The PDK used here is ASAP7 with modified .lib files: the timing, capacitance and power values were changed, while the .lef, .gds and wire RC files are unchanged. All results below are for the modified .lib, and differ from what the original PDK gives.

`src/rtl/sbit_pattern_gen.sv`:
```
`default_nettype none
// ============================================================================
// Module  : sbit_pattern_gen
// Brief   : Framed S-bit test-pattern source, one trigger-unit word per VFAT
//           per bunch crossing (static / walking-one / PRBS-15 / counter).
// Revision: 1.0 - initial release
// ============================================================================
module sbit_pattern_gen #(
    parameter int NUM_VFATS = 24,
    parameter int TU_WIDTH  = 64,
    parameter int PERIOD_W  = 12,
    parameter int BURST_W   = 4,
    parameter int STAGGER   = 0
) (
    input  logic                          ttc_clk_40_i,
    input  logic                          reset_n_i,
    input  logic                          enable_i,
    input  logic                          bc0_i,
    input  logic [1:0]                    mode_i,
    input  logic [TU_WIDTH-1:0]           pattern_even_i,
    input  logic [TU_WIDTH-1:0]           pattern_odd_i,
    input  logic [PERIOD_W-1:0]           period_i,
    input  logic [BURST_W-1:0]            burst_len_i,
    input  logic [NUM_VFATS-1:0]          vfat_mask_i,
    input  logic [NUM_VFATS-1:0]          invert_i,
    output logic [NUM_VFATS*TU_WIDTH-1:0] sbits_o,
    output logic                          valid_o,
    output logic                          burst_start_o,
    output logic [15:0]                   burst_cnt_o
);

    localparam int REPS   = TU_WIDTH / 16;
    localparam int WALK_W = $clog2(TU_WIDTH);
    localparam int CMP_W  = (PERIOD_W > BURST_W) ? PERIOD_W : BURST_W;
    localparam logic [WALK_W-1:0]   WALK_LAST = WALK_W'(TU_WIDTH - 1);
    localparam logic [TU_WIDTH-1:0] WALK_ONE  = {{(TU_WIDTH-1){1'b0}}, 1'b1};

    logic [PERIOD_W-1:0]           pcnt_q, pcnt_d;
    logic [PERIOD_W:0]             pcnt_inc;
    logic [BURST_W-1:0]            scnt_q, scnt_d;
    logic                          first_q, first_d;
    logic [WALK_W-1:0]             walk_q, walk_d;
    logic [14:0]                   lfsr_q, lfsr_d;
    logic [15:0]                   dcnt_q, dcnt_d;
    logic [NUM_VFATS*TU_WIDTH-1:0] sbits_q, sbits_d;
    logic                          valid_q, valid_d;
    logic                          bstart_q, bstart_d;
    logic [15:0]                   bcnt_q, bcnt_d;

    logic [TU_WIDTH-1:0] base;
    logic [CMP_W-1:0]    pcnt_x, blen_x;
    logic                continuous;
    logic                active;
    logic                wrap;

    assign pcnt_x   = CMP_W'(pcnt_q);
    assign blen_x   = CMP_W'(burst_len_i);
    assign pcnt_inc = {1'b0, pcnt_q} + (PERIOD_W+1)'(1);

    always_comb begin
        continuous = (period_i == '0);
        wrap       = (pcnt_inc >= {1'b0, period_i});
        active     = 1'b0;
        bstart_d   = 1'b0;

        // In continuous mode the only burst boundary is the first cycle after enable/bc0.
        if (enable_i && (burst_len_i != '0)) begin
            if (continuous) begin
                active   = 1'b1;
                bstart_d = first_q;
            end else begin
                active   = (pcnt_x < blen_x);
                bstart_d = active && (pcnt_q == '0);
            end
        end

        pcnt_d  = pcnt_q;
        scnt_d  = scnt_q;
        first_d = first_q;
        if (!enable_i || bc0_i) begin
            pcnt_d  = '0;
            scnt_d  = '0;
            first_d = 1'b1;
        end else begin
            first_d = 1'b0;
            if (continuous) begin
                pcnt_d = '0;
                scnt_d = scnt_q + BURST_W'(1);
            end else begin
                pcnt_d = wrap ? '0 : pcnt_inc[PERIOD_W-1:0];
                scnt_d = pcnt_d[BURST_W-1:0];
            end
        end

        base   = '0;
        walk_d = walk_q;
        lfsr_d = lfsr_q;
        dcnt_d = dcnt_q;
        if (active) begin
            unique case (mode_i)
                2'd0: base = scnt_q[0] ? pattern_odd_i : pattern_even_i;
                2'd1: begin
                    base   = WALK_ONE << walk_q;
                    walk_d = (walk_q == WALK_LAST) ? '0 : walk_q + WALK_W'(1);
                end
                2'd2: begin
                    base   = {REPS{1'b0, lfsr_q}};
                    lfsr_d = {lfsr_q[13:0], lfsr_q[14] ^ lfsr_q[13]};
                end
                default: begin
                    base   = {REPS{dcnt_q}};
                    dcnt_d = dcnt_q + 16'd1;
                end
            endcase
        end

        valid_d = active;
        bcnt_d  = (bstart_d && (bcnt_q != 16'hFFFF)) ? bcnt_q + 16'd1 : bcnt_q;
    end

    // Rotate, then mask, then invert: an idle inverted channel reads all ones.
    for (genvar n = 0; n < NUM_VFATS; n++) begin : g_chan
        localparam int ROT = (STAGGER != 0) ? (n % TU_WIDTH) : 0;
        logic [TU_WIDTH-1:0] rot_w;
        if (ROT == 0) begin : g_norot
            assign rot_w = base;
        end else begin : g_rot
            assign rot_w = {base[TU_WIDTH-1-ROT:0], base[TU_WIDTH-1:TU_WIDTH-ROT]};
        end
        assign sbits_d[n*TU_WIDTH +: TU_WIDTH] =
            (vfat_mask_i[n] ? {TU_WIDTH{1'b0}} : rot_w) ^ {TU_WIDTH{invert_i[n]}};
    end

    always_ff @(posedge ttc_clk_40_i or negedge reset_n_i) begin
        if (!reset_n_i) begin
            pcnt_q   <= '0;
            scnt_q   <= '0;
            first_q  <= 1'b1;
            walk_q   <= '0;
            lfsr_q   <= 15'h7FFF;
            dcnt_q   <= '0;
            sbits_q  <= '0;
            valid_q  <= 1'b0;
            bstart_q <= 1'b0;
            bcnt_q   <= '0;
        end else begin
            pcnt_q   <= pcnt_d;
            scnt_q   <= scnt_d;
            first_q  <= first_d;
            walk_q   <= walk_d;
            lfsr_q   <= lfsr_d;
            dcnt_q   <= dcnt_d;
            sbits_q  <= sbits_d;
            valid_q  <= valid_d;
            bstart_q <= bstart_d;
            bcnt_q   <= bcnt_d;
        end
    end

    assign sbits_o       = sbits_q;
    assign valid_o       = valid_q;
    assign burst_start_o = bstart_q;
    assign burst_cnt_o   = bcnt_q;

endmodule
`default_nettype wire

```
`config.mk`:
```
export PLATFORM = asap7
export DESIGN_NAME = sbit_pattern_gen
export DESIGN_NICKNAME = d
export VERILOG_FILES = /design/src/rtl/sbit_pattern_gen.sv
export SDC_FILE = /design/constraint.sdc
export NUM_CORES = 2
export LEC_CHECK = 0
export BC_NLDM_LIB_FILES = /design/modified/asap7sc7p5t_AO_RVT_FF_nldm_211120.lib /design/modified/asap7sc7p5t_INVBUF_RVT_FF_nldm_220122.lib /design/modified/asap7sc7p5t_OA_RVT_FF_nldm_211120.lib /design/modified/asap7sc7p5t_SIMPLE_RVT_FF_nldm_211120.lib /design/modified/asap7sc7p5t_SEQ_RVT_FF_nldm_220123.lib
export BUFFER_PORTS_ARGS = -buffer_cell BUFx2_ASAP7_75t_R
export CAP_MARGIN = 30
export CORE_AREA = 1.5 1.5 58.4 58.6
export CORNER = BC
export DETAILED_ROUTE_END_ITERATION = 7
export DIE_AREA = 0 0 59.9 60.1
export PLACE_DENSITY = 0.58
export SLEW_MARGIN = 10
export SYNTH_ARGS = -nofsm -noshare
export SYNTH_HDL_FRONTEND = slang
export SYNTH_SLANG_ARGS = --single-unit
export TNS_END_PERCENT = 10
```
`constraint.sdc`:
```
# times in ps, capacitances in fF
create_clock -name ttc_clk_40_i -period 855 [get_ports ttc_clk_40_i]
set_input_delay 0 -clock ttc_clk_40_i [delete_from_list [all_inputs] [get_ports ttc_clk_40_i]]
set_output_delay 0 -clock ttc_clk_40_i [all_outputs]
set_load 1 [all_outputs]
```
`asap7_excerpts/config.mk`:
```
# Some lines of asap7/config.mk
# The design's config.mk overrides what is set with ?=.
export DONT_USE_CELLS          = *x1p*_ASAP7* *xp*_ASAP7*
export DONT_USE_CELLS          += SDF* ICG*
export IO_PLACER_H             ?= M4
export IO_PLACER_V             ?= M5
export MIN_ROUTING_LAYER       ?= M2
export MIN_CLK_ROUTING_LAYER   ?= M4
export MAX_ROUTING_LAYER       ?= M7
```
`asap7_excerpts/tech.lef`:
```
# Some lines of asap7/lef/asap7_tech_1x_201209.lef
LAYER M2
  TYPE ROUTING ;
  DIRECTION HORIZONTAL ;
  WIDTH 0.018 ;
  PITCH 0.045 0.036 ;
END M2
LAYER M3
  TYPE ROUTING ;
  DIRECTION VERTICAL ;
  PITCH 0.036 ;
  WIDTH 0.018 ;
END M3
LAYER M4
  TYPE ROUTING ;
  DIRECTION HORIZONTAL ;
  PITCH 0.048 ;
  WIDTH 0.024 ;
END M4
LAYER M5
  TYPE ROUTING ;
  DIRECTION VERTICAL ;
  PITCH 0.048 ;
  WIDTH 0.024 ;
END M5
LAYER M6
  TYPE ROUTING ;
  DIRECTION HORIZONTAL ;
  PITCH 0.064 ;
  WIDTH 0.032 ;
END M6
LAYER M7
  TYPE ROUTING ;
  DIRECTION VERTICAL ;
  PITCH 0.064 ;
  WIDTH 0.032 ;
  TYPE ROUTING ;
  DIRECTION VERTICAL ;
END M7
# Some lines of asap7/lef/asap7sc7p5t_28_R_1x_220121a.lef
SITE asap7sc7p5t
  CLASS CORE ;
  SIZE 0.054 BY 0.270 ;
END asap7sc7p5t
```
`asap7_excerpts/setRC.tcl`:
```
# Some lines of asap7/setRC.tcl
# kohm/um and fF/um, for estimates until the routed wires are extracted.
set_layer_rc -layer M2 -resistance 4.62311E-02 -capacitance 1.84542E-01
set_layer_rc -layer M3 -resistance 3.63251E-02 -capacitance 1.53955E-01
set_layer_rc -layer M4 -resistance 2.03083E-02 -capacitance 1.89434E-01
set_layer_rc -layer M5 -resistance 1.93005E-02 -capacitance 1.71593E-01
set_layer_rc -layer M6 -resistance 1.18619E-02 -capacitance 1.76146E-01
set_layer_rc -layer M7 -resistance 1.25311E-02 -capacitance 1.47030E-01
set_wire_rc -signal -resistance 3.23151E-02 -capacitance 1.73323E-01
set_wire_rc -clock -resistance 5.13971E-02 -capacitance 1.44549E-01
```
`asap7_excerpts/modified/cells.lib`:
```
/* modified .lib: these are not the original PDK's values */
/* Excerpt of the modified library that the flow read. Cells: for some kinds of gate, the type with
   the most total area after synthesis. It also covers part of the worst setup path after synthesis.
   Some of that path's arcs have their delay table, with only the index points near the path's slews
   and loads. Of an arc's conditions, only those that set its delay on the path are kept. Further
   tables are examples, with their first few index points only. All files have the units and
   conditions of the first. Everything else is left out. */
/* /design/modified/asap7sc7p5t_AO_RVT_FF_nldm_211120.lib (modified) */
library (asap7sc7p5t_AO_RVT_FF_nldm_211120) {
  delay_model : table_lookup;
  capacitive_load_unit (1,ff);
  leakage_power_unit : "1pW";
  time_unit : "1ps";
  voltage_unit : "1V";
  nom_voltage : 0.77;
  lu_table_template (delay_template_7x7_x1) {
    variable_1 : input_net_transition;
    variable_2 : total_output_net_capacitance;
  }
  cell (AO221x1_ASAP7_75t_R) {
    area : 0.1458;
    leakage_power () {
      value : 99.3716;
    }
    pin (Y) {
      direction : output;
      function : "(A1 * A2) + (B1 * B2) + (C)";
    }
    pin (A1) {
      direction : input;
      capacitance : 0.749889;
      rise_capacitance : 0.739138;
      fall_capacitance : 0.749889;
    }
    pin (A2) {
      direction : input;
      capacitance : 0.701003;
      rise_capacitance : 0.696936;
      fall_capacitance : 0.701003;
    }
    pin (B1) {
      direction : input;
      capacitance : 0.815722;
      rise_capacitance : 0.815702;
      fall_capacitance : 0.815722;
    }
    pin (B2) {
      direction : input;
      capacitance : 0.768748;
      rise_capacitance : 0.768748;
      fall_capacitance : 0.761491;
    }
    pin (C) {
      direction : input;
      capacitance : 0.764209;
      rise_capacitance : 0.753164;
      fall_capacitance : 0.764209;
    }
  }
  cell (AOI22x1_ASAP7_75t_R) {
    area : 0.1458;
    pin (Y) {
      direction : output;
      function : "(!A1 * !B1) + (!A1 * !B2) + (!A2 * !B1) + (!A2 * !B2)";
      timing () {
        related_pin : "B2";
        timing_sense : negative_unate;
        timing_type : combinational;
        when : "(!A1 * !A2 * B1)";
        cell_fall (delay_template_7x7_x1) {
          index_1 ("10, 20");
          index_2 ("1.44, 2.88, 5.76, 11.52");
          values ( \
            "11.041, 14.1659, 20.2979, 32.5203", \
            "13.8389, 17.38, 23.5528, 35.6627" \
          );
        }
      }
    }
    pin (A1) {
      direction : input;
      capacitance : 1.71444;
      rise_capacitance : 1.71444;
      fall_capacitance : 1.69015;
    }
    pin (A2) {
      direction : input;
      capacitance : 1.90899;
      rise_capacitance : 1.90899;
      fall_capacitance : 1.90838;
    }
    pin (B1) {
      direction : input;
      capacitance : 1.57756;
      rise_capacitance : 1.57652;
      fall_capacitance : 1.57756;
    }
    pin (B2) {
      direction : input;
      capacitance : 1.78544;
      rise_capacitance : 1.76455;
      fall_capacitance : 1.78544;
    }
  }
}
/* /design/modified/asap7sc7p5t_INVBUF_RVT_FF_nldm_220122.lib (modified) */
library (asap7sc7p5t_INVBUF_RVT_FF_nldm_211120) {
  lu_table_template (delay_template_7x7_x1) {
    variable_1 : input_net_transition;
    variable_2 : total_output_net_capacitance;
  }
  cell (BUFx2_ASAP7_75t_R) {
    area : 0.0729;
    leakage_power () {
      value : 66.1037;
    }
    pin (Y) {
      direction : output;
      function : "A";
    }
    pin (A) {
      direction : input;
      capacitance : 0.588583;
      rise_capacitance : 0.588583;
      fall_capacitance : 0.58824;
    }
  }
  cell (BUFx3_ASAP7_75t_R) {
    area : 0.08748;
    pin (Y) {
      direction : output;
      function : "A";
      timing () {
        related_pin : "A";
        timing_sense : positive_unate;
        timing_type : combinational;
        cell_fall (delay_template_7x7_x1) {
          index_1 ("5, 10, 20");
          index_2 ("2.88, 5.76, 11.52");
          values ( \
            "9.09856, 10.8914, 14.0579", \
            "10.1645, 11.9529, 15.1206", \
            "12.1977, 13.9894, 17.1655" \
          );
        }
      }
    }
    pin (A) {
      direction : input;
      capacitance : 0.707383;
      rise_capacitance : 0.707233;
      fall_capacitance : 0.707383;
    }
  }
  cell (INVx1_ASAP7_75t_R) {
    area : 0.04374;
    leakage_power () {
      value : 43.0534;
    }
    pin (Y) {
      direction : output;
      function : "!A";
      timing () {
        related_pin : "A";
        timing_sense : negative_unate;
        timing_type : combinational;
        cell_rise (delay_template_7x7_x1) {
          index_1 ("5, 10");
          index_2 ("0.72, 1.44");
          values ( \
            "4.68473, 6.46604", \
            "6.01789, 7.98289" \
          );
        }
      }
    }
    pin (A) {
      direction : input;
      capacitance : 0.683716;
      rise_capacitance : 0.683678;
      fall_capacitance : 0.683716;
    }
  }
}
/* /design/modified/asap7sc7p5t_OA_RVT_FF_nldm_211120.lib (modified) */
library (asap7sc7p5t_OA_RVT_FF_nldm_211120) {
  lu_table_template (delay_template_7x7_x1) {
    variable_1 : input_net_transition;
    variable_2 : total_output_net_capacitance;
  }
  cell (OA211x2_ASAP7_75t_R) {
    area : 0.11664;
    leakage_power () {
      value : 146.127;
    }
    pin (Y) {
      direction : output;
      function : "(A1 * B * C) + (A2 * B * C)";
      timing () {
        related_pin : "B";
        timing_sense : positive_unate;
        timing_type : combinational;
        when : "(A1 * !A2 * C)";
        cell_rise (delay_template_7x7_x1) {
          index_1 ("10, 20, 40");
          index_2 ("1.44, 2.88, 5.76");
          values ( \
            "16.5937, 18.8632, 22.6385", \
            "18.2804, 20.5503, 24.3224", \
            "20.9196, 23.2089, 27.0307" \
          );
        }
      }
    }
    pin (A1) {
      direction : input;
      capacitance : 0.562813;
      rise_capacitance : 0.558105;
      fall_capacitance : 0.562813;
    }
    pin (A2) {
      direction : input;
      capacitance : 0.593236;
      rise_capacitance : 0.59287;
      fall_capacitance : 0.593236;
    }
    pin (B) {
      direction : input;
      capacitance : 0.454498;
      rise_capacitance : 0.454498;
      fall_capacitance : 0.447503;
    }
    pin (C) {
      direction : input;
      capacitance : 0.465151;
      rise_capacitance : 0.465151;
      fall_capacitance : 0.456708;
    }
  }
}
/* /design/modified/asap7sc7p5t_SIMPLE_RVT_FF_nldm_211120.lib (modified) */
library (asap7sc7p5t_SIMPLE_RVT_FF_nldm_250407) {
  lu_table_template (delay_template_7x7) {
    variable_1 : input_net_transition;
    variable_2 : total_output_net_capacitance;
  }
  power_lut_template (power_template_7x7) {
    variable_1 : input_transition_time;
    variable_2 : total_output_net_capacitance;
  }
  cell (AND2x2_ASAP7_75t_R) {
    area : 0.08748;
    cell_leakage_power : 61.231;
    leakage_power () {
      value : 61.231;
    }
    pin (Y) {
      direction : output;
      function : "(A * B)";
    }
    pin (A) {
      direction : input;
      capacitance : 0.588148;
      rise_capacitance : 0.588148;
      fall_capacitance : 0.576405;
    }
    pin (B) {
      direction : input;
      capacitance : 0.600091;
      rise_capacitance : 0.599185;
      fall_capacitance : 0.600091;
    }
  }
  cell (AND4x1_ASAP7_75t_R) {
    area : 0.10206;
    pin (Y) {
      direction : output;
      function : "(A * B * C * D)";
      timing () {
        related_pin : "A";
        timing_sense : positive_unate;
        timing_type : combinational;
        cell_rise (delay_template_7x7) {
          index_1 ("40, 80");
          index_2 ("0.72, 1.44");
          values ( \
            "33.7403, 37.4552", \
            "40.7904, 44.4471" \
          );
        }
      }
    }
    pin (A) {
      direction : input;
      capacitance : 0.683894;
      rise_capacitance : 0.682644;
      fall_capacitance : 0.683894;
    }
    pin (B) {
      direction : input;
      capacitance : 0.638413;
      rise_capacitance : 0.638413;
      fall_capacitance : 0.627449;
    }
    pin (C) {
      direction : input;
      capacitance : 0.636595;
      rise_capacitance : 0.636595;
      fall_capacitance : 0.624657;
    }
    pin (D) {
      direction : input;
      capacitance : 0.655258;
      rise_capacitance : 0.655258;
      fall_capacitance : 0.642562;
    }
  }
  cell (MAJx2_ASAP7_75t_R) {
    area : 0.13122;
    cell_leakage_power : 95.3158;
    leakage_power () {
      value : 95.3158;
    }
    pin (Y) {
      direction : output;
      function : "(A * B) + (A * C) + (B * C)";
      timing () {
        related_pin : "A";
        timing_sense : positive_unate;
        timing_type : combinational;
        cell_rise (delay_template_7x7) {
          index_1 ("5, 10");
          index_2 ("1.44, 2.88");
          values ( \
            "17.918, 20.6902", \
            "19.4753, 22.2432" \
          );
        }
      }
    }
    pin (A) {
      direction : input;
      capacitance : 0.792107;
      rise_capacitance : 0.792107;
      fall_capacitance : 0.79174;
    }
    pin (B) {
      direction : input;
      capacitance : 1.50084;
      rise_capacitance : 1.48758;
      fall_capacitance : 1.50084;
    }
    pin (C) {
      direction : input;
      capacitance : 1.29247;
      rise_capacitance : 1.28941;
      fall_capacitance : 1.29247;
    }
  }
  cell (NAND2x1_ASAP7_75t_R) {
    area : 0.08748;
    cell_leakage_power : 106.613;
    leakage_power () {
      value : 106.613;
    }
    pin (Y) {
      direction : output;
      function : "(!A) + (!B)";
      timing () {
        related_pin : "A";
        timing_sense : negative_unate;
        timing_type : combinational;
        cell_rise (delay_template_7x7) {
          index_1 ("5, 10");
          index_2 ("0.72, 1.44");
          values ( \
            "5.9713, 7.51304", \
            "7.23336, 8.78431" \
          );
        }
      }
    }
    pin (A) {
      direction : input;
      capacitance : 1.3703;
      rise_capacitance : 1.3703;
      fall_capacitance : 1.32754;
    }
    pin (B) {
      direction : input;
      capacitance : 1.3723;
      rise_capacitance : 1.37025;
      fall_capacitance : 1.3723;
    }
  }
  cell (NOR2x1_ASAP7_75t_R) {
    area : 0.08748;
    cell_leakage_power : 36.2396;
    leakage_power () {
      value : 36.2396;
    }
    pin (Y) {
      direction : output;
      function : "(!A * !B)";
      timing () {
        related_pin : "A";
        timing_sense : negative_unate;
        timing_type : combinational;
        cell_rise (delay_template_7x7) {
          index_1 ("5, 10");
          index_2 ("0.72, 1.44");
          values ( \
            "6.38392, 8.16131", \
            "7.53061, 9.36473" \
          );
        }
      }
    }
    pin (A) {
      direction : input;
      capacitance : 1.53611;
      rise_capacitance : 1.48438;
      fall_capacitance : 1.53611;
    }
    pin (B) {
      direction : input;
      capacitance : 1.55691;
      rise_capacitance : 1.55691;
      fall_capacitance : 1.55414;
    }
  }
  cell (OR2x2_ASAP7_75t_R) {
    area : 0.08748;
    cell_leakage_power : 151.655;
    leakage_power () {
      value : 151.655;
    }
    pin (Y) {
      direction : output;
      function : "(A) + (B)";
      internal_power () {
        related_pin : "B";
        rise_power (power_template_7x7) {
          index_1 ("5, 10, 20");
          index_2 ("1.44, 2.88, 5.76");
          values ( \
            "0.588626, 0.617524, 0.643945", \
            "0.571703, 0.59913, 0.627298", \
            "0.549819, 0.568248, 0.593343" \
          );
        }
      }
    }
    pin (A) {
      direction : input;
      capacitance : 0.671719;
      rise_capacitance : 0.656968;
      fall_capacitance : 0.671719;
    }
    pin (B) {
      direction : input;
      capacitance : 0.669289;
      rise_capacitance : 0.669289;
      fall_capacitance : 0.668621;
    }
  }
  cell (OR4x2_ASAP7_75t_R) {
    area : 0.11664;
    pin (Y) {
      direction : output;
      function : "(A) + (B) + (C) + (D)";
      timing () {
        related_pin : "C";
        timing_sense : positive_unate;
        timing_type : combinational;
        cell_fall (delay_template_7x7) {
          index_1 ("5, 10");
          index_2 ("1.44, 2.88, 5.76");
          values ( \
            "36.4343, 40.2712, 46.404", \
            "37.4898, 41.3228, 47.4594" \
          );
        }
      }
    }
    pin (A) {
      direction : input;
      capacitance : 0.768635;
      rise_capacitance : 0.768635;
      fall_capacitance : 0.767292;
    }
    pin (B) {
      direction : input;
      capacitance : 0.718345;
      rise_capacitance : 0.704659;
      fall_capacitance : 0.718345;
    }
    pin (C) {
      direction : input;
      capacitance : 0.715669;
      rise_capacitance : 0.7014;
      fall_capacitance : 0.715669;
    }
    pin (D) {
      direction : input;
      capacitance : 0.736767;
      rise_capacitance : 0.720735;
      fall_capacitance : 0.736767;
    }
  }
  cell (TIEHIx1_ASAP7_75t_R) {
    area : 0.04374;
    cell_leakage_power : 0.804307;
    leakage_power () {
      value : 0.804307;
    }
    pin (H) {
      direction : output;
      function : "1";
    }
  }
  cell (XNOR2x2_ASAP7_75t_R) {
    area : 0.16038;
    cell_leakage_power : 216.111;
    leakage_power () {
      value : 216.111;
    }
    pin (Y) {
      direction : output;
      function : "(A * B) + (!A * !B)";
      internal_power () {
        related_pin : "B";
        rise_power (power_template_7x7) {
          index_1 ("5, 10, 20");
          index_2 ("1.44, 2.88");
          values ( \
            "2.39596, 2.43377", \
            "2.37307, 2.40862", \
            "2.35919, 2.39545" \
          );
        }
      }
    }
    pin (A) {
      direction : input;
      capacitance : 1.19046;
      rise_capacitance : 1.18341;
      fall_capacitance : 1.19046;
    }
    pin (B) {
      direction : input;
      capacitance : 1.11577;
      rise_capacitance : 1.11577;
      fall_capacitance : 1.01004;
    }
  }
  cell (XOR2x2_ASAP7_75t_R) {
    area : 0.16038;
    pin (Y) {
      direction : output;
      function : "(A * !B) + (!A * B)";
      timing () {
        related_pin : "B";
        timing_sense : non_unate;
        timing_type : combinational;
        cell_rise (delay_template_7x7) {
          index_1 ("10, 20");
          index_2 ("1.44, 2.88");
          values ( \
            "27.9313, 30.8196", \
            "31.1875, 34.0733" \
          );
        }
      }
    }
    pin (A) {
      direction : input;
      capacitance : 1.09541;
      rise_capacitance : 1.01059;
      fall_capacitance : 1.09541;
    }
    pin (B) {
      direction : input;
      capacitance : 1.18991;
      rise_capacitance : 1.18991;
      fall_capacitance : 1.18272;
    }
  }
}
/* /design/modified/asap7sc7p5t_SEQ_RVT_FF_nldm_220123.lib (modified) */
library (asap7sc7p5t_SEQ_RVT_FF_nldm_220123) {
  lu_table_template (delay_template_7x7) {
    variable_1 : input_net_transition;
    variable_2 : total_output_net_capacitance;
  }
  power_lut_template (passive_power_template_7x1) {
    variable_1 : input_transition_time;
  }
  cell (DFFASRHQNx1_ASAP7_75t_R) {
    area : 0.37908;
    leakage_power () {
      value : 204.018;
    }
    pin (QN) {
      direction : output;
      function : "IQN";
      timing () {
        related_pin : "CLK";
        timing_sense : non_unate;
        timing_type : rising_edge;
        cell_rise (delay_template_7x7) {
          index_1 ("5, 10, 20");
          index_2 ("2.88, 5.76, 11.52");
          values ( \
            "56.9556, 68.8596, 89.1091", \
            "58.8351, 70.7366, 91.0316", \
            "62.1656, 74.0707, 94.3581" \
          );
        }
      }
    }
    pin (CLK) {
      direction : input;
      capacitance : 0.523278;
      rise_capacitance : 0.523278;
      fall_capacitance : 0.523076;
      internal_power () {
        when : "(!D * !RESETN * !SETN * !QN)";
        rise_power (passive_power_template_7x1) {
          index_1 ("5, 10");
          values ( \
            "0.38133, 0.375812" \
          );
        }
      }
    }
    pin (D) {
      direction : input;
      capacitance : 0.648366;
      rise_capacitance : 0.648366;
      fall_capacitance : 0.645331;
    }
    pin (RESETN) {
      direction : input;
      capacitance : 0.835025;
      rise_capacitance : 0.835025;
      fall_capacitance : 0.832315;
    }
    pin (SETN) {
      direction : input;
      capacitance : 1.21104;
      rise_capacitance : 1.20859;
      fall_capacitance : 1.21104;
    }
    ff (IQN,IQNN) {
      clear : "!SETN";
      clocked_on : "CLK";
      next_state : "!D";
      preset : "!RESETN";
    }
  }
}
```
Results with the modified .lib:
* Use of the excerpt's cells after synthesis
Instances and area:
- DFFASRHQNx1 | count 1605, area of all instances 608.423 sq um
- XNOR2x2 | count 1562, area of all instances 250.514 sq um
- OR2x2 | count 1545, area of all instances 135.157 sq um
- INVx1 | count 1587, area of all instances 69.415 sq um
- BUFx2 | count 487, area of all instances 35.502 sq um
- AO221x1 | count 65, area of all instances 9.477 sq um
- NAND2x1 | count 102, area of all instances 8.923 sq um
- AND2x2 | count 81, area of all instances 7.086 sq um
- BUFx3 | count 34, area of all instances 2.974 sq um
- XOR2x2 | count 16, area of all instances 2.566 sq um
- OA211x2 | count 21, area of all instances 2.449 sq um
- NOR2x1 | count 19, area of all instances 1.662 sq um
- AND4x1 | count 12, area of all instances 1.225 sq um
- AOI22x1 | count 1, area of all instances 0.146 sq um
- MAJx2 | count 1, area of all instances 0.131 sq um
- OR4x2 | count 1, area of all instances 0.117 sq um
- TIEHIx1 | count 1, area of all instances 0.044 sq um
- other types (16) | count 187, area of all instances 18.385 sq um
- total | count 7327, area of all instances 1154.197 sq um

* Worst setup path after synthesis, arc by arc
OpenSTA, ideal clock, no wires.
Start of the path: path type reg2reg, clock arrival at the launching flip-flop 0.0 ps
Arcs:
- DFFASRHQNx1 | timing arc CLK->QN, edge in and out rise->rise, slew at the input 0.0 ps, load 5.08 fF, cell delay 64.2 ps
- AND4x1 | timing arc A->Y, edge in and out rise->rise, slew at the input 49.2 ps, load 0.45 fF, cell delay 34.0 ps
- OA211x2 | timing arc B->Y, edge in and out rise->rise, slew at the input 12.0 ps, load 2.40 fF, cell delay 18.4 ps
- AOI22x1 | timing arc B2->Y, edge in and out rise->fall, slew at the input 10.9 ps, load 4.44 fF, cell delay 17.8 ps
- OR3x1 | timing arc B->Y, edge in and out fall->fall, slew at the input 29.1 ps, load 0.71 fF, cell delay 28.1 ps
- BUFx3 | timing arc A->Y, edge in and out fall->fall, slew at the input 10.4 ps, load 6.94 fF, cell delay 12.7 ps
- OR4x2 | timing arc C->Y, edge in and out fall->fall, slew at the input 9.7 ps, load 4.46 fF, cell delay 44.6 ps
- OR5x1 | timing arc E->Y, edge in and out fall->fall, slew at the input 23.7 ps, load 1.18 fF, cell delay 42.4 ps
- XOR2x2 | timing arc B->Y, edge in and out fall->rise, slew at the input 16.9 ps, load 0.65 fF, cell delay 28.6 ps
End of the path: arrival time 290.8 ps, required time 836.9 ps, slack 546.0 ps

Results with the modified .lib:
==> summary.txt <==
Hold path
  • Worst Hold Class: primary input to flop
  • Hold Path Origin: invert_i[8]

Floorplanning
  • Die width: approximately 60 um
  • Placement Rows: 211
  • Die area: approximately 3600 um^2
  • Core Area: 3240 um^2
  • Initial Util: 35.6%
  • I/O pins: 1752
  • Die height: roughly 60 um

Synthesis
  • Post-synthesis register bit count: 1605
  • Top cell type by total area after synthesis: DFFASRHQNx1
  • Synthesized cell area: 1150 um^2
  • Sequential share of the synthesized area: between 50 and 60%
  • Top FF cell, synth: DFFASRHQNx1
  • Unique masters post-synth: 33
  • Top-area cell type share of the netlist area: a little over half
  • Most frequent cell after synthesis: DFFASRHQNx1
  • Post-synthesis async set-or-reset flop share: 100%
  • Synthesized area per cell: 0.158 um^2
  • Top cells by area, synth: DFFASRHQNx1 53%, XNOR2x2 22%, OR2x2 12%
  • Top post-synthesis cells by count: 1605 x DFFASRHQNx1, 1587 x INVx1, 1562 x XNOR2x2
  • Mapped Cells: 7327
  • Synthesis warning total: 1

Place
  • DP Wirelength: roughly 31000 um
  • DP Area: 1360 um^2
  • Routability cong.: 0.594
  • Port-buffer cells: 1751

Routing
  • Pre-Repair DR Iteration Count: 4
  • M4 WL: 5940 um
  • DRT antenna net count: 0
  • Via count: 81496
  • Via density: between 7 and 8
  • Drt wl/cell: 3.76 um
  • DR WL M3: 21400 um
  • Routed wire length: 43500 um
  • # DRC: 0
  • 1st-iter DRT viols: 2027
  • M2 Routed Length: 14200 um

Critical path
  • Critical path startpoint category: flop
  • Worst-path maximum fanout: 35
  • Crit path launch: pcnt_q[0]
  • Slowest stage delay, CP: around 90 ps
  • CP endpoint kind: flop
  • Critical Path, Cell by Cell: AO22x1, AO31x2, AOI22x1, NOR2x2, BUFx3, NAND2x1, OR2x2, XNOR2x2
  • WS Path Type: flop to flop
  • RR Startpoint: pcnt_q[0]
  • CP arrival: 605 ps
  • CP max-delay cell: DFFASRHQNx1
  • WP data required: 899 ps

Final layout
  • Synthesis-to-layout area growth: 24.8%
  • Cell area after layout: 1440 um^2
  • Layout cell share with drive strength beyond 1: 52.8%
  • Fillcell total: roughly 16000
  • ANT cells: 0
  • Multi-input logic area: 438 um^2
  • Post-layout net count: 11042
  • Reg area: 608 um^2

CTS
  • Post_cts resized: 0
  • TritonCTS clock tree: done
  • Htree depth: 3
  • CTS Buffer Depth: 4
  • TritonCTS Sinks: 1605
  • Clk Latency, worst-skew pair: 70 ps
  • CTS root buffer: BUFx16f
  • Worst-path clk slew: 12 ps
  • Total CTS buffers: 91

Timing
  • Slew Viols, Final: 0
  • Worst Tran Pin Value: 281 ps
  • Hold Violations, Final: 0
  • Tmin final: 562 ps
  • Relative slew margins: roughly an eighth
  • Clk_skew: 12.0 ps
  • Max Clock Freq: approximately 1.8 GHz
  • Final period utilization: about two thirds
  • Setup_tns: 0 ps
  • RSZ-0062 raised after global routing: false
  • Final setup fails: 0

Global routing
  • Largest net degree at the start of global routing: 124
  • GR Overflow Total: 0
  • Number of global-route vias before repair: roughly 70000
  • First-pass GRT wire length: 56800 um
  • Gr usage total: 13.9%

Power
  • Total Power: 9.09 mW
  • Pwr Density: between 6000 and 7000 nW/um^2
  • Max IR drop VDD: approximately 3 mV
  • P_leak: 973 nW

Run status
  • Outcome: finished, final reports clean

Job
  • MaxCap Viol Count: 0
==> flip-flops by register name (all words and copies together) (netlist names) <==
register and cells:
walk_q 6, lfsr_q 15, dcnt_q 16, first_q 1, burst_cnt_o 16, scnt_q 1
pcnt_q 12, valid_o 1, sbits_o 1536, burst_start_o 1
==> worst paths after layout <==
| path | end | slack (ps) | cells past startpoint |
|---|---|---|---|
| hold / removal | sbits_o[548] | 10 | 8 |
| min in group asynchronous | sbits_o[32] | 24 | 11 |
| setup / recovery | sbits_o[1185] | 293 | 8 |
| setup reg to reg | sbits_o[1185] | 293 | 8 |
| max in group asynchronous | sbits_o[1372] | 573 | 15 |
| hold reg to reg | lfsr_q[6] | 52 | 2 |
==> where the power goes <==
group          switching, mW  total, mW  leakage (nW)  internal, mW
Combinational           1.18       2.93           731          1.75
Clock                   1.13       2.80          38.4          1.67
Sequential             0.162       3.37           205          3.21
==> cell families after synthesis <==
family	count (synthesis)	share of synthesized area, %
AO/OA/AOI/OAI	204	2.07
other	1	0.00379
adder cells (fa/ha/maj)	1	0.0114
XOR/XNOR	1578	21.9
AND/OR/NAND/NOR	1830	13.9
buffers and inverters	2108	9.35
flip-flops	1605	52.7
==> cell usage in the layout, fill, tap and decap left out, types with 5 or more instances in the layout <==
cell and n:
INVx1 1586, INVx3 14, NAND2x1 102, XOR2x2 16, AO21x1 70, TIEHIx1 1605, OAI21x1 10, BUFx3 60
OR4x1 16, AND3x1 24, BUFx16f 29, NOR2x1 17, AND4x1 12, AO221x1 65, BUFx4f 14, OR2x2 1545
BUFx10 10, OR3x1 24, BUFx12f 33, OA211x2 21, BUFx6f 16, OA21x2 22, BUFx12 19, BUFx2 2200
XNOR2x2 1562, INVx5 7, INVx4 6, OR5x1 5, DFFASRHQNx1 1605, AND2x2 81, BUFx24 84
==> layout make-up <==
cell class,instances,share of cell area (%)
flip-flops and latches,1605,42.2
multi-input cells,3613,30.4
repair buffers,2341,13.0
tie cells,1605,4.87
inverters,1587,4.82
clock buffers,125,3.05
well taps,635,1.29
clock inverters,36,0.351
==> timing repair <==
action                     CTS  global route
hold endpoints to repair  1465            10
hold buffers               439             4
setup buffers                0             0
==> layer usage <==
metal	up-vias	part of all wire [%]	track usage (%)
M7	-	0.0046	0
M6	2	0.0046	0
M5	18	4.4	3.35
M4	1399	14	6.00
M3	7091	49	29.3
M2	47124	33	29.4
M1	25862	-	-
==> worst max-delay path: cells and delay by family, from the launching register on <==
family                    cells  cell delay (ps)
and+or+nand+nor               3              179
AOI/OAI and AO/OA             3               91
xor gates and xnor gates      1               24
buffers and inverters         1               40
DFF                           1               88
==> per-stage QoR <==
stage	setup WS [ps]	hold slack [ps]	utilization [%]	instances
2_1_floorplan	546	-31.7	-	8931
3_3_place_gp	325	-13.7	41.3	10869
3_5_place_dp	335	-3.77	41.8	10929
4_1_cts	325	0.0539	44.3	11529
5_1_grt	285	3.53	44.5	11547
6_report	293	9.93	44.5	11547
(Power assumes the default switching activity.)
